## src/rtl/rcc_pkg.sv

```systemverilog
// Shared types and constants for the RCC reset sequencer.
// Holds the sequencer state encoding and the reset-cause bit positions.
package rcc_pkg;

    typedef enum logic [1:0] {
        RS_ASSERT,
        RS_RELEASE,
        RS_RUN
    } rcc_rst_state_t;

    localparam int CAUSE_POR    = 0;
    localparam int CAUSE_SW     = 1;
    localparam int CAUSE_WDT    = 2;
    localparam int CAUSE_LOCKUP = 3;
    localparam int CAUSE_W      = 4;

endpackage

```

## src/rtl/rcc_reset_sequencer.sv

```systemverilog
// RCC reset sequencer: stretches the synchronized system reset, then
// releases per-domain resets in order (domain 0 first), re-entering reset
// on software / watchdog / optional lockup requests, with a sticky cause
// register readable by firmware.
//
// Ports:
//   CLK          system clock
//   RESET        async active-low reset (sync-deasserted upstream)
//   SW_RST_REQ   software reset request, level
//   WDT_RST_REQ  watchdog reset request, level
//   LOCKUP       CPU lockup indication, level
//   CAUSE_CLR    1-cycle pulse, clears RST_CAUSE (a same-edge set wins)
//   RST_N        per-domain active-low resets, registered
//   RST_DONE     sequence complete, all domains running
//   RST_CAUSE    sticky causes: [0] POR/pin [1] SW [2] WDT [3] LOCKUP
//
// Build option RCC_LOCKUP_RST_EN: when defined, LOCKUP is a reset request
// and sets RST_CAUSE[3]; otherwise LOCKUP is ignored and bit 3 reads 0.
module rcc_reset_sequencer
    import rcc_pkg::*;
#(
    parameter int NUM_DOMAINS = 3,
    parameter int HOLD_CYCLES = 16,
    parameter int STAGE_GAP   = 4
) (
    input  logic                   CLK,
    input  logic                   RESET,
    input  logic                   SW_RST_REQ,
    input  logic                   WDT_RST_REQ,
    input  logic                   LOCKUP,
    input  logic                   CAUSE_CLR,
    output logic [NUM_DOMAINS-1:0] RST_N,
    output logic                   RST_DONE,
    output logic [CAUSE_W-1:0]     RST_CAUSE
);

    localparam int CNT_MAX = (HOLD_CYCLES > STAGE_GAP) ? HOLD_CYCLES : STAGE_GAP;
    localparam int CNT_W   = $clog2(CNT_MAX) + 1;
    // idx runs 0..NUM_DOMAINS; NUM_DOMAINS itself means "all released".
    localparam int IDX_W   = $clog2(NUM_DOMAINS + 1);

    localparam logic [CNT_W-1:0] HOLD_LAST = CNT_W'(HOLD_CYCLES - 1);
    localparam logic [CNT_W-1:0] GAP_LAST  = CNT_W'(STAGE_GAP - 1);
    localparam logic [IDX_W-1:0] IDX_END   = IDX_W'(NUM_DOMAINS);

`ifdef RCC_LOCKUP_RST_EN
    localparam int CQ_W = CAUSE_W;
`else
    // Lockup bit is not stored at all in this build.
    localparam int CQ_W = CAUSE_W - 1;
`endif

    rcc_rst_state_t         state_q, state_d;
    logic [CNT_W-1:0]       cnt_q, cnt_d;
    logic [IDX_W-1:0]       idx_q, idx_d;
    logic [NUM_DOMAINS-1:0] rst_n_q, rst_n_d;
    logic                   done_q, done_d;
    logic [CQ_W-1:0]        cause_q, cause_d;
    logic                   req;

`ifdef RCC_LOCKUP_RST_EN
    assign req = SW_RST_REQ | WDT_RST_REQ | LOCKUP;
`else
    logic unused_lockup;
    assign unused_lockup = LOCKUP;
    assign req = SW_RST_REQ | WDT_RST_REQ;
`endif

    always_ff @(posedge CLK or negedge RESET) begin
        if (!RESET) begin
            state_q <= RS_ASSERT;
            cnt_q   <= '0;
            idx_q   <= '0;
            rst_n_q <= '0;
            done_q  <= 1'b0;
            cause_q <= CQ_W'(1);
        end else begin
            state_q <= state_d;
            cnt_q   <= cnt_d;
            idx_q   <= idx_d;
            rst_n_q <= rst_n_d;
            done_q  <= done_d;
            cause_q <= cause_d;
        end
    end

    always_comb begin
        state_d = state_q;
        cnt_d   = cnt_q;
        idx_d   = idx_q;
        rst_n_d = rst_n_q;
        done_d  = done_q;

        if (req) begin
            // Any request, in any state, restarts the whole sequence.
            state_d = RS_ASSERT;
            cnt_d   = '0;
            idx_d   = '0;
            rst_n_d = '0;
            done_d  = 1'b0;
        end else begin
            unique case (state_q)
                RS_ASSERT: begin
                    if (cnt_q == HOLD_LAST) begin
                        state_d    = RS_RELEASE;
                        rst_n_d[0] = 1'b1;
                        cnt_d      = '0;
                        idx_d      = IDX_W'(1);
                    end else begin
                        cnt_d = cnt_q + CNT_W'(1);
                    end
                end
                RS_RELEASE: begin
                    if (cnt_q == GAP_LAST) begin
                        cnt_d = '0;
                        if (idx_q == IDX_END) begin
                            // One extra gap after the last domain.
                            state_d = RS_RUN;
                            done_d  = 1'b1;
                        end else begin
                            for (int i = 0; i < NUM_DOMAINS; i++) begin
                                if (idx_q == IDX_W'(i)) begin
                                    rst_n_d[i] = 1'b1;
                                end
                            end
                            idx_d = idx_q + IDX_W'(1);
                        end
                    end else begin
                        cnt_d = cnt_q + CNT_W'(1);
                    end
                end
                RS_RUN: begin
                end
                default: begin
                    state_d = RS_ASSERT;
                    cnt_d   = '0;
                    idx_d   = '0;
                    rst_n_d = '0;
                    done_d  = 1'b0;
                end
            endcase
        end
    end

    // Clear first, then OR in this edge's requests so a set wins.
    always_comb begin
        cause_d = CAUSE_CLR ? '0 : cause_q;
        cause_d[CAUSE_SW]  = cause_d[CAUSE_SW]  | SW_RST_REQ;
        cause_d[CAUSE_WDT] = cause_d[CAUSE_WDT] | WDT_RST_REQ;
`ifdef RCC_LOCKUP_RST_EN
        cause_d[CAUSE_LOCKUP] = cause_d[CAUSE_LOCKUP] | LOCKUP;
`endif
    end

    assign RST_N    = rst_n_q;
    assign RST_DONE = done_q;
`ifdef RCC_LOCKUP_RST_EN
    assign RST_CAUSE = cause_q;
`else
    assign RST_CAUSE = {1'b0, cause_q};
`endif

endmodule

```

## config.mk

```make
export PLATFORM = asap7
export DESIGN_NAME = rcc_reset_sequencer
export DESIGN_NICKNAME = d
export VERILOG_FILES = /design/src/rtl/rcc_pkg.sv /design/src/rtl/rcc_reset_sequencer.sv
export SDC_FILE = /design/constraint.sdc
export NUM_CORES = 1
export LEC_CHECK = 0
export BUFFER_PORTS_ARGS = -buffer_cell BUFx2_ASAP7_75t_R
export CAP_MARGIN = 0
export CORE_UTILIZATION = 40
export CORNER = TC
export CTS_BUF_LIST = BUFx2_ASAP7_75t_R
export CTS_CLUSTER_DIAMETER = 20
export DETAILED_ROUTE_END_ITERATION = 10
export PLACE_DENSITY = 0.7
export REMOVE_ABC_BUFFERS = 1
export SYNTH_ARGS = -nofsm -noshare
export SYNTH_HDL_FRONTEND = slang
export SYNTH_SLANG_ARGS = --single-unit
```

## constraint.sdc

```tcl
# times in ps, capacitances in fF
create_clock -name CLK -period 270 [get_ports CLK]
set_clock_uncertainty 15 [all_clocks]
set_input_delay 27 -clock CLK [delete_from_list [all_inputs] [get_ports CLK]]
set_output_delay 27 -clock CLK [all_outputs]
set_load 1 [all_outputs]
```

Word-level counts from Yosys, hierarchy flattened
Index checks and enable logic that the tools add are counted.

Reduce and logical (&&, ||, !) cells: 9. Bitwise operators: 3. Multiplexer cells: 27. Equal/unequal tests: 16. Add/subtract/negate cells: 2.

Operator list (number): != test 3 bit (second input constant) (7); AND reduction 4 bit (4); 2-to-1 mux 5 bit (3); case mux 5 bit (3 select lines) (1); 2-to-1 mux 2 bit (7); 2-to-1 mux 3 bit (4); case mux 2 bit (3 select lines) (2); 2-to-1 mux 1 bit (7); == test 2 bit (second input constant) (3); adder 5 x 1 -> 5 bit (second input constant) (1); == test 5 x 2 -> 1 bit (second input constant) (1); == test 5 x 4 -> 1 bit (second input constant) (1); AND reduction 5 bit (1); == test 2 x 1 -> 1 bit (second input constant) (2); zero test 2 bit (2); case mux 2 bit (2 select lines) (1); bitwise OR 1 bit (3); case mux 1 bit (3 select lines) (1); AND reduction 3 bit (1); adder 2 x 1 -> 2 bit (second input constant) (1); != test 2 x 1 -> 1 bit (second input constant) (1); != test 2 bit (second input constant) (1); case mux 1 bit (2 select lines) (1); OR reduction 2 bit (1).

Flip-flop bits (word level): 16. Bits of input ports: 6. Logic and storage cells: 66. Output and inout port bits: 8.

Longest topological paths before layout
Gate-level depths: netlist (run 1).

Depth after elaboration: 6. Depth in mapped cells: 5. Depth with buffers taken out: 4.

Worst setup path before layout (run 1)
Ideal clock, no wire load.

Path kind: reg2reg. Start point: reg cnt_q[0]. End point: reg idx_q[0]. Path slack: 14.6 ps. Setup time: 25.3 ps. Arrival time: 215.1 ps. Stages on the path, launching flop included: 5. Path through: DFFASRHQNx1 -> OR3x1 -> OR4x1 -> AO32x1 -> AOI22x1.

Cells in the longest elaborated chain, start to end: 3.

Ends and longest elaborated chain: start, declared (line rcc_reset_sequencer.sv:54) `logic [CNT_W-1:0] cnt_q, cnt_d;`; start signal, assigned (line rcc_reset_sequencer.sv:79) `cnt_q <= cnt_d;`; == test 5 x 2 -> 1 bit or == test 5 x 4 -> 1 bit (tied branches) (line rcc_reset_sequencer.sv:114, rcc_reset_sequencer.sv:104); != test 3 bit (no line); AND reduction 4 bit (no line) *; end signal, assigned (line rcc_reset_sequencer.sv:80) `idx_q <= idx_d;`; end, declared (line rcc_reset_sequencer.sv:55) `logic [IDX_W-1:0] idx_q, idx_d;`.

Every way passes the cells marked *; elsewhere a longest branch is shown, timed or not. A chain may end at the register's enable or synchronous reset.

Worst setup path after layout (run 1)
Start point: reg cnt_q[2]. End point: reg done_q (netlist: RST_DONE).

Cells in the longest elaborated chain, start to end: 3.

Ends and longest elaborated chain: == test 5 x 2 -> 1 bit (line rcc_reset_sequencer.sv:114) `if (cnt_q == GAP_LAST) begin`; != test 3 bit (no line); AND reduction 3 bit (no line); end signal, assigned (line rcc_reset_sequencer.sv:82) `done_q <= done_d;`; end, declared (line rcc_reset_sequencer.sv:57) `logic done_q, done_d;`.

Every way passes these cells.

==> results of run 1 <==
[metal layers]
metal,global-route usage,vias up
M1,-,395
M2,0.1073,551
M3,0.1250,54
M4,0.01541,11
M5,0.01599,0
M6,0,0
M7,0,-
[cell type report]
type                       count  area share
multi-input combinational     58      0.3518
inverter                      19     0.04939
tie                           17     0.04419
clock inverter                 1    0.003466
timing repair buffer          23      0.1049
tap                           42     0.07279
clock buffer                   3     0.01300
sequential                    16      0.3605
[worst max-delay path: stages, from the launching register on]
cell and delay [ps]:
DFFASRHQNx1 64, BUFx3 24, AND3x1 35, NAND2x1 26, OR4x1 51, AOI21x1 15
[power by group through the flow]
stage / sequential (mW) / combinational, mW / clock (mW)
3_3_place_gp: 0.0483 / 0.0147 / 0
4_1_cts: 0.0469 / 0.0164 / 0.0361
5_1_grt: 0.0471 / 0.0174 / 0.0385
6_report: 0.0469 / 0.0165 / 0.0354
3_5_place_dp: 0.0484 / 0.0149 / 0
2_1_floorplan: 0.0486 / 0.00909 / 0
[flip-flops by register name (all words and copies together), names as in the netlist]
| register | count |
|---|---|
| idx_q | 2 |
| state_q | 2 |
| RST_DONE | 1 |
| cause_q | 3 |
| cnt_q | 5 |
| RST_N | 3 |
[repair_timing]
item	in CTS	in global routing
hold buffers	6	0
resized for setup	0	0
endpoints found under the hold margin	19	0
setup buffers	0	0
[synth_stat cells, drive strengths merged]
master and number:
AND2 4, AND3 6, AND4 4, AO21 7, AO221 1, AO32 2
AOI21 2, AOI22 1, AOI221 1, BUF 5, DFFASRHQN 16, INV 19
NAND2 6, NOR2 4, NOR3 1, OA21 5, OA211 6, OA22 1
OR2 2, OR3 2, OR4 3, TIEHI 1, TIELO 1
[how the worst max path moves through the flow]
| stage | startpoint | endpoint | slack, ps | cells past startpoint |
|---|---|---|---|---|
| floorplan | cnt_q[0] | idx_q[0] | 12 | 4 |
| global placement | cnt_q[2] | idx_q[0] | 25 | 4 |
| detailed placement | cnt_q[2] | idx_q[0] | 22 | 4 |
| CTS | cnt_q[2] | RST_DONE | 21 | 5 |
| global route | cnt_q[2] | RST_DONE | 16 | 5 |
| finish | cnt_q[2] | RST_DONE | 20 | 5 |
[cells in the final DEF (no fill, tap or decap), types with 3 or more instances in the layout]
master,count
BUFx2,20
NAND2x1,6
AND4x1,4
OA211x2,6
OR4x1,3
AND3x1,6
AND2x2,4
BUFx3,6
NOR2x1,4
OA21x2,5
AO21x1,7
TIEHIx1,16
DFFASRHQNx1,16
INVx1,19
[logic make-up after synthesis]
family,share of synthesized area
simple gates,0.2230
compound gates,0.2208
flops,0.4546
other cells,0.006557
buf+inv,0.09508
[per-stage QoR]
step / hold slack, ps / power [mW] / instance area [um^2] / worst slack, ps / utilization
CTS: 0.8088 / 0.09948 / 16.83 / 21.09 / 0.5184
floorplan: -14.67 / 0.05766 / 13.56 / 11.91 / -
global placement: 23.06 / 0.06302 / 16.11 / 25.08 / 0.4964
global route: 0.3012 / 0.1030 / 16.83 / 15.86 / 0.5184
detailed placement: 23.31 / 0.06328 / 16.11 / 21.56 / 0.4964
finish: 0.3655 / 0.09884 / 16.83 / 19.70 / 0.5184
==> results.cfg, run 1 <==
[status]
status = finished, final reports clean

[worst_hold_path]
min_path_type = in -> async

[place]
dpl.cell_count = 169
io_buffers = 11
place_congestion = 0.4773
hpwl_um = 183.2

[sta]
slew_violations = 0
slew_headroom = 0.7565
hold_viol = 0
max_clock_freq_mhz = 3995
setup_viol = 0
finalCritPeriodShare = 0.9270
finalCriticalPeriod_ps = 250.3
rsz0062_at_grt = no
timing.setup.tns_ps = 0
tightest_slew_ps = 77.92

[global_route]
grt_max_degree = 17
grtUsageTotal = 0.05461
gr-total-overflow = 0
grt_pass1_vias = 1009
grt_pass1_wl_um = 421

[power_and_ir_drop]
ir_drop_v = 0.003751
power_frac_seq = 0.475
swShare = 0.3496
p_int_uw = 64.27
power_leakage_nw = 11.92
power_density_mw_per_mm2 = 5874
p_clk_frac = 0.358
comb_power_share = 0.167
power.switching_uw = 34.55

[cells_and_area]
area.sequential_um2 = 6.065
stdcell_count = 179
multi_input_area_um2 = 5.919
n_fill_cell = 186
final_nets = 144
syn_to_final_growth_pct = 26.12
final_layout_size_suffix_gt1_frac = 0.3358
antennaDiodeCount = 0

[yosys]
synth_top_area_frac = 0.4546
ys_seq_elements = 16
avgSynthCellArea_um2 = 0.1334
ys_top_cells_by_area = DFFASRHQNx1, INVx1, OA211x2, AO21x1, AND3x1
yosysTopAreaCell = DFFASRHQNx1
ys_warn_count = 1
syn_inst = 100
synth_area_um2 = 13.34
yosysSeqAreaShare = 0.4546
synth.distinct_cells = 24

[drt]
routedWlPerCell_um = 1.385
vias = 1011
first_iter_violations = 34
final_antenna_net_count = 0
m3WireLength_um = 136
dr.pass1.iters = 2
vias_per_cell = 5.648
route.m4.wl_um = 17
wl_m2_um = 88
drc_errors = 0
routed.top_layer = M5
routed_wirelength_um = 248

[critical_path]
worstReg2RegEnd = RST_DONE
reg2reg_slack_ps = 20
cp.arrival_ps = 262
endpoint_kind = flop
start_kind = flop
path_class = reg -> reg
crit_required_ps = 282
timing.rr.start = cnt_q[2]
crit_fanout = 6
reg2regPathDepth = 5

[clocking]
clock_latency_ps = 44
h-tree-depth = 1
cts_tree = built
clk_pin_slew_ps = 30
cts_max_path_buffers = 2
clkSinkCount = 16
cts_root_buf = BUFx2
numCtsBuffers = 3

[floorplanning]
rows = 21
start_util = 0.4111
ioPinCount = 14
dieArea_um2 = 60.45
die_h_um = 7.775
core_um2 = 32.46
die_x_um = 7.775

[flow_run]
drv_cap = 0
No activity file was read; power rests on OpenSTA's default activity.
==> inputs of run 2 (changes only) <==
--- a/config.mk
+++ b/config.mk
@@ -12,7 +12,7 @@
 export CTS_BUF_LIST = BUFx2_ASAP7_75t_R
 export CTS_CLUSTER_DIAMETER = 20
 export DETAILED_ROUTE_END_ITERATION = 10
-export PLACE_DENSITY = 0.7
+export PLACE_DENSITY_LB_ADDON = 0.1
 export REMOVE_ABC_BUFFERS = 1
 export SYNTH_ARGS = -nofsm -noshare
 export SYNTH_HDL_FRONTEND = slang
==> run 2 against run 1 <==
First-iteration DRC count decreased by 47%. Global-route usage barely moved. Critical endpoint is now idx_q[0]. Fmax increased by 1.0%. Via count down 1.5%. Critical path depth decreased by 1. Critical path type unchanged. Sequential share of layout area shrank 0.16 points. Count of clock-buffer cells in the layout is the same. Combinational power barely moved. Worst setup slack better by 2.5 ps. Die area unchanged. Non-clock buffer count up 1.
==> results.cfg, run 2 (synthesis gave the netlist of run 1 again) <==
[sta]
hold_viol = 0
max_clock_freq_mhz = 4035
setup_viol = 0
tightest_slew_ps = 78.80
rsz0062_at_grt = no
slew_violations = 0
timing.setup.tns_ps = 0
finalCritPeriodShare = 0.9178
slew_headroom = 0.7538
finalCriticalPeriod_ps = 247.8

[power_and_ir_drop]
power_density_mw_per_mm2 = 5884
ir_drop_v = 0.004030
power_leakage_nw = 11.98
p_total_uw = 99.42

[clocking]
numCtsBuffers = 3
cts_max_path_buffers = 2
clk_pin_slew_ps = 29
cts_root_buf = BUFx2
cts_setup_buffers = 0
clock_latency_ps = 44
clkSinkCount = 16
h-tree-depth = 1
cts_tree = built

[critical_path]
path_class = reg -> reg
crit_family = simple AND/OR/NAND/NOR gates
path_buf_inv = 0
crit_required_ps = 281
crit_chain = OR3x1, OR4x1, AO32x1, AOI22x1
endpoint_kind = flop
start_kind = flop
crit_path_max_incr_delay_ps = 65
crit_fanout = 4
worst-path-stages = 4
worst_path_max_delay_cell = DFFASRHQNx1
reg2regPathDepth = 4
cp.arrival_ps = 259

[cells_and_area]
regMostFlops = cnt_q
final_nets = 145
most-common-layout-cells = BUFx2, INVx1, DFFASRHQNx1, TIEHIx1, AO21x1
antennaDiodeCount = 0
stdcell_count = 180
largest_reg_flops = 5
fin_area_um2 = 16.90
final_layout_size_suffix_gt1_frac = 0.3406
syn_to_final_growth_pct = 26.66
final_common_cell = BUFx2
n_fill_cell = 191

[drt]
dr.pass1.iters = 3
final_antenna_net_count = 0
first_iter_violations = 18
drc_errors = 0
vias_per_cell = 5.533
routed_wirelength_um = 249
vias = 996
routedWlPerCell_um = 1.383

[status]
status = finished, final reports clean

[worst_hold_path]
min_path_type = in -> reg
hold-path-cell-count = 3

[flow_run]
drv_cap = 0

[global_route]
grtUsageTotal = 0.05473
grt_max_degree = 17
grt_pass1_vias = 953
gr-total-overflow = 0
grt_pass1_wl_um = 420

[floorplanning]
dieArea_um2 = 60.45
die_h_um = 7.775
die_x_um = 7.775
rows = 21
start_util = 0.4111
core_um2 = 32.46
ioPinCount = 14

[place]
dpl.cell_count = 169
hpwl_um = 185.4
dpl_cell_area_um2 = 16.11
io_buffers = 11
place_congestion = 0.4663
==> run 2: cell count changes in the layout (fill, tap and decap cells not counted) <==
cell	before	now
BUFx2	20	21
==> run 2: timing repair <==
action	CTS	global route
hold buffers	6	1
resized for setup	0	0
endpoints found under the hold margin	19	8
==> run 2: worst paths after layout <==
check / startpoint / endpoint / slack, ps
max in group asynchronous: RESET / cause_q[0] / 179
min in group asynchronous: RESET / idx_q[1] / 14
min: SW_RST_REQ / cause_q[1] / 3
min reg2reg: cause_q[0] / cause_q[0] / 39
max: cnt_q[1] / idx_q[0] / 22
max reg2reg: cnt_q[1] / idx_q[0] / 22
==> run 2: routing by layer <==
layer	global-route usage	vias up	routed length, um
M7	0	-	0
M6	0	0	0
M5	0.01962	0	5
M4	0.01751	8	17
M3	0.1115	39	128
M2	0.1188	552	97
M1	-	397	-
==> run 2: cell type report <==
cell class,instances,area (um^2),share of cell area
well taps,42,1.225,0.07248
clock buffers,3,0.2187,0.01294
multi-input cells,58,5.919,0.3503
flip-flops and latches,16,6.065,0.3589
repair buffers,24,1.837,0.1087
inverters,19,0.8311,0.04918
clock inverters,1,0.05832,0.003451
tie cells,17,0.7436,0.04400
==> run 2: per-stage QoR <==
| stage | utilization | hold slack, ps | setup slack, ps |
|---|---|---|---|
| CTS | 0.5184 | 0.4582 | 21.39 |
| global placement | 0.4964 | 24.12 | 23.58 |
| finish | 0.5207 | 2.752 | 22.18 |
| detailed placement | 0.4964 | 24.60 | 21.89 |
| global route | 0.5207 | 0.4283 | 13.39 |
| floorplan | - | -14.67 | 11.91 |
==> run 2: worst reg2reg max path: stages, from the launching register on <==
cell	delay, ps
DFFASRHQNx1	65
OR3x1	39
OR4x1	52
AO32x1	42
AOI22x1	17
==> run 2: power breakdown <==
group	internal [mW]	switching [mW]
registers	0.0447	0.00220
logic	0.00725	0.00943
clock network	0.0125	0.0233
==> inputs of run 3 (changes only) <==
==> constraint.sdc (replaced) <==
# times in ps, capacitances in fF
create_clock -name CLK -period 270 [get_ports CLK]
set_clock_uncertainty 15 [all_clocks]
set_input_delay 0 -clock CLK [delete_from_list [all_inputs] [get_ports CLK]]
set_output_delay 0 -clock CLK [all_outputs]
set_load 1 [all_outputs]
==> run 3 against run 2 <==
Clock power hardly changed. Hold slack worse by 0.77 ps. Global-route usage is 0.10 points higher. Non-clock buffer count is 6 higher. Flip-flop and latch count stayed put. Register-to-register slack worse by 2 ps. Critical endpoint is now state_q[1]. First-iteration DRC count is 5.6% lower. Sequential power hardly changed.
==> results.cfg, run 3 (synthesis gave the netlist of run 1 again) <==
[status]
status = finished, final reports clean

[critical_path]
crit_path_max_incr_delay_ps = 65
cp_common_cell = NAND2x1
cp.arrival_ps = 262
path_buf_inv = 1
crit_required_ps = 282
crit_family = simple AND/OR/NAND/NOR gates
start_kind = flop
endpoint_kind = flop
crit_fanout = 6
worst_path_max_delay_cell = DFFASRHQNx1
critPathLaunch = cnt_q[2]
crit_chain = BUFx3, AND3x1, NAND2x1, OR4x1, NAND2x1
path_class = reg -> reg
timing.rr.start = cnt_q[2]

[drt]
routedWlPerCell_um = 1.355
wl_m2_um = 91
dr.pass1.iters = 2
m3WireLength_um = 136
drc_errors = 0
first_iter_violations = 17
vias = 1030
final_antenna_net_count = 0
route.m4.wl_um = 17
routed_wirelength_um = 252
vias_per_cell = 5.538

[flow_run]
drv_cap = 0

[sta]
tightest_slew_ps = 88.95
hold_viol = 0
rsz0062_at_grt = no
finalCriticalPeriod_ps = 249.7
setup_viol = 0
timing.setup.tns_ps = 0
max_clock_freq_mhz = 4005
finalCritPeriodShare = 0.9247
slew_violations = 0
slew_headroom = 0.7220

[clocking]
numCtsBuffers = 3
clock_latency_ps = 45
cts_setup_buffers = 0
clk_pin_slew_ps = 31
cts_root_buf = BUFx2
cts_max_path_buffers = 2
cts_tree = built
h-tree-depth = 1
clkSinkCount = 16

[floorplanning]
rows = 21
die_h_um = 7.775
die_x_um = 7.775
ioPinCount = 14
dieArea_um2 = 60.45
start_util = 0.4111
core_um2 = 32.46

[cells_and_area]
most-common-layout-cells = BUFx2, INVx1, DFFASRHQNx1, TIEHIx1, AO21x1
final_layout_size_suffix_gt1_frac = 0.3681
regMostFlops = cnt_q
fin_area_um2 = 17.32
largest_reg_flops = 5
antennaDiodeCount = 0
final_nets = 151
final_common_cell = BUFx2
syn_to_final_growth_pct = 29.83

[power_and_ir_drop]
ir_drop_v = 0.004454
p_total_uw = 100.7
power_leakage_nw = 12.42
power_density_mw_per_mm2 = 5816

[worst_hold_path]
min_path_type = in -> reg
min-delay-start = WDT_RST_REQ

[global_route]
grt_max_degree = 17
grtUsageTotal = 0.05573
grt_pass1_wl_um = 418
gr-total-overflow = 0
grt_pass1_vias = 966

[place]
io_buffers = 11
hpwl_um = 184.4
dpl_cell_area_um2 = 16.02
place_congestion = 0.4739
==> run 3: cell count changes in the layout (fill, tap and decap cells not counted) <==
cell	before	now
BUFx3	6	5
BUFx2	21	28
==> run 3: metal layers <==
metal	GRT usage	vias to the layer above	part of all wire
M1	-	409	-
M2	0.1106	567	0.36
M3	0.1212	44	0.54
M4	0.01751	10	0.067
M5	0.02180	0	0.024
M6	0	0	0
M7	0	-	0
==> run 3: final cells by class <==
type | count | area [um^2]
clock inverter | 1 | 0.05832
fill | 169 | 15.13
inverter | 19 | 0.8311
tap | 42 | 1.225
multi-input combinational | 58 | 5.919
tie | 17 | 0.7436
clock buffer | 3 | 0.2187
timing repair buffer | 30 | 2.260
sequential | 16 | 6.065
==> run 3: path summary, 6_finish.rpt <==
| kind | endpoint | slack, ps | cells past startpoint |
|---|---|---|---|
| min | idx_q[0] | 2 | 5 |
| max in group asynchronous | cause_q[0] | 189 | 5 |
| min reg2reg | RST_DONE | 42 | 1 |
| max | state_q[1] | 20 | 5 |
| max reg2reg | state_q[1] | 20 | 5 |
| min in group asynchronous | idx_q[1] | 2 | 5 |
==> run 3: per-stage QoR <==
step | setup WS (ps) | util | hold slack, ps | instances
detailed placement | 22.84 | 0.4937 | -2.507 | 168
CTS | 21.92 | 0.5337 | 2.095 | 186
finish | 20.34 | 0.5337 | 1.985 | 186
global placement | 23.90 | 0.4937 | -2.764 | 168
global route | 16.63 | 0.5337 | 2.088 | 186
floorplan | 11.91 | - | -41.67 | 110
==> run 3: where the power goes <==
part	internal [mW]	switching [mW]	total, mW
logic	0.00820	0.00978	0.0180
registers	0.0447	0.00221	0.0470
clock network	0.0125	0.0233	0.0358
total	0.0654	0.0353	0.101
==> run 3: worst register-to-register path: stages (launching register included) <==
cell	delay, ps
DFFASRHQNx1	65
BUFx3	24
AND3x1	35
NAND2x1	26
OR4x1	51
NAND2x1	15
==> run 3: what timing repair did <==
action,4_1_cts,5_1_grt
endpoints found under the setup margin,0,0
resized for setup,0,0
endpoints found under the hold margin,23,0
hold buffers,14,0
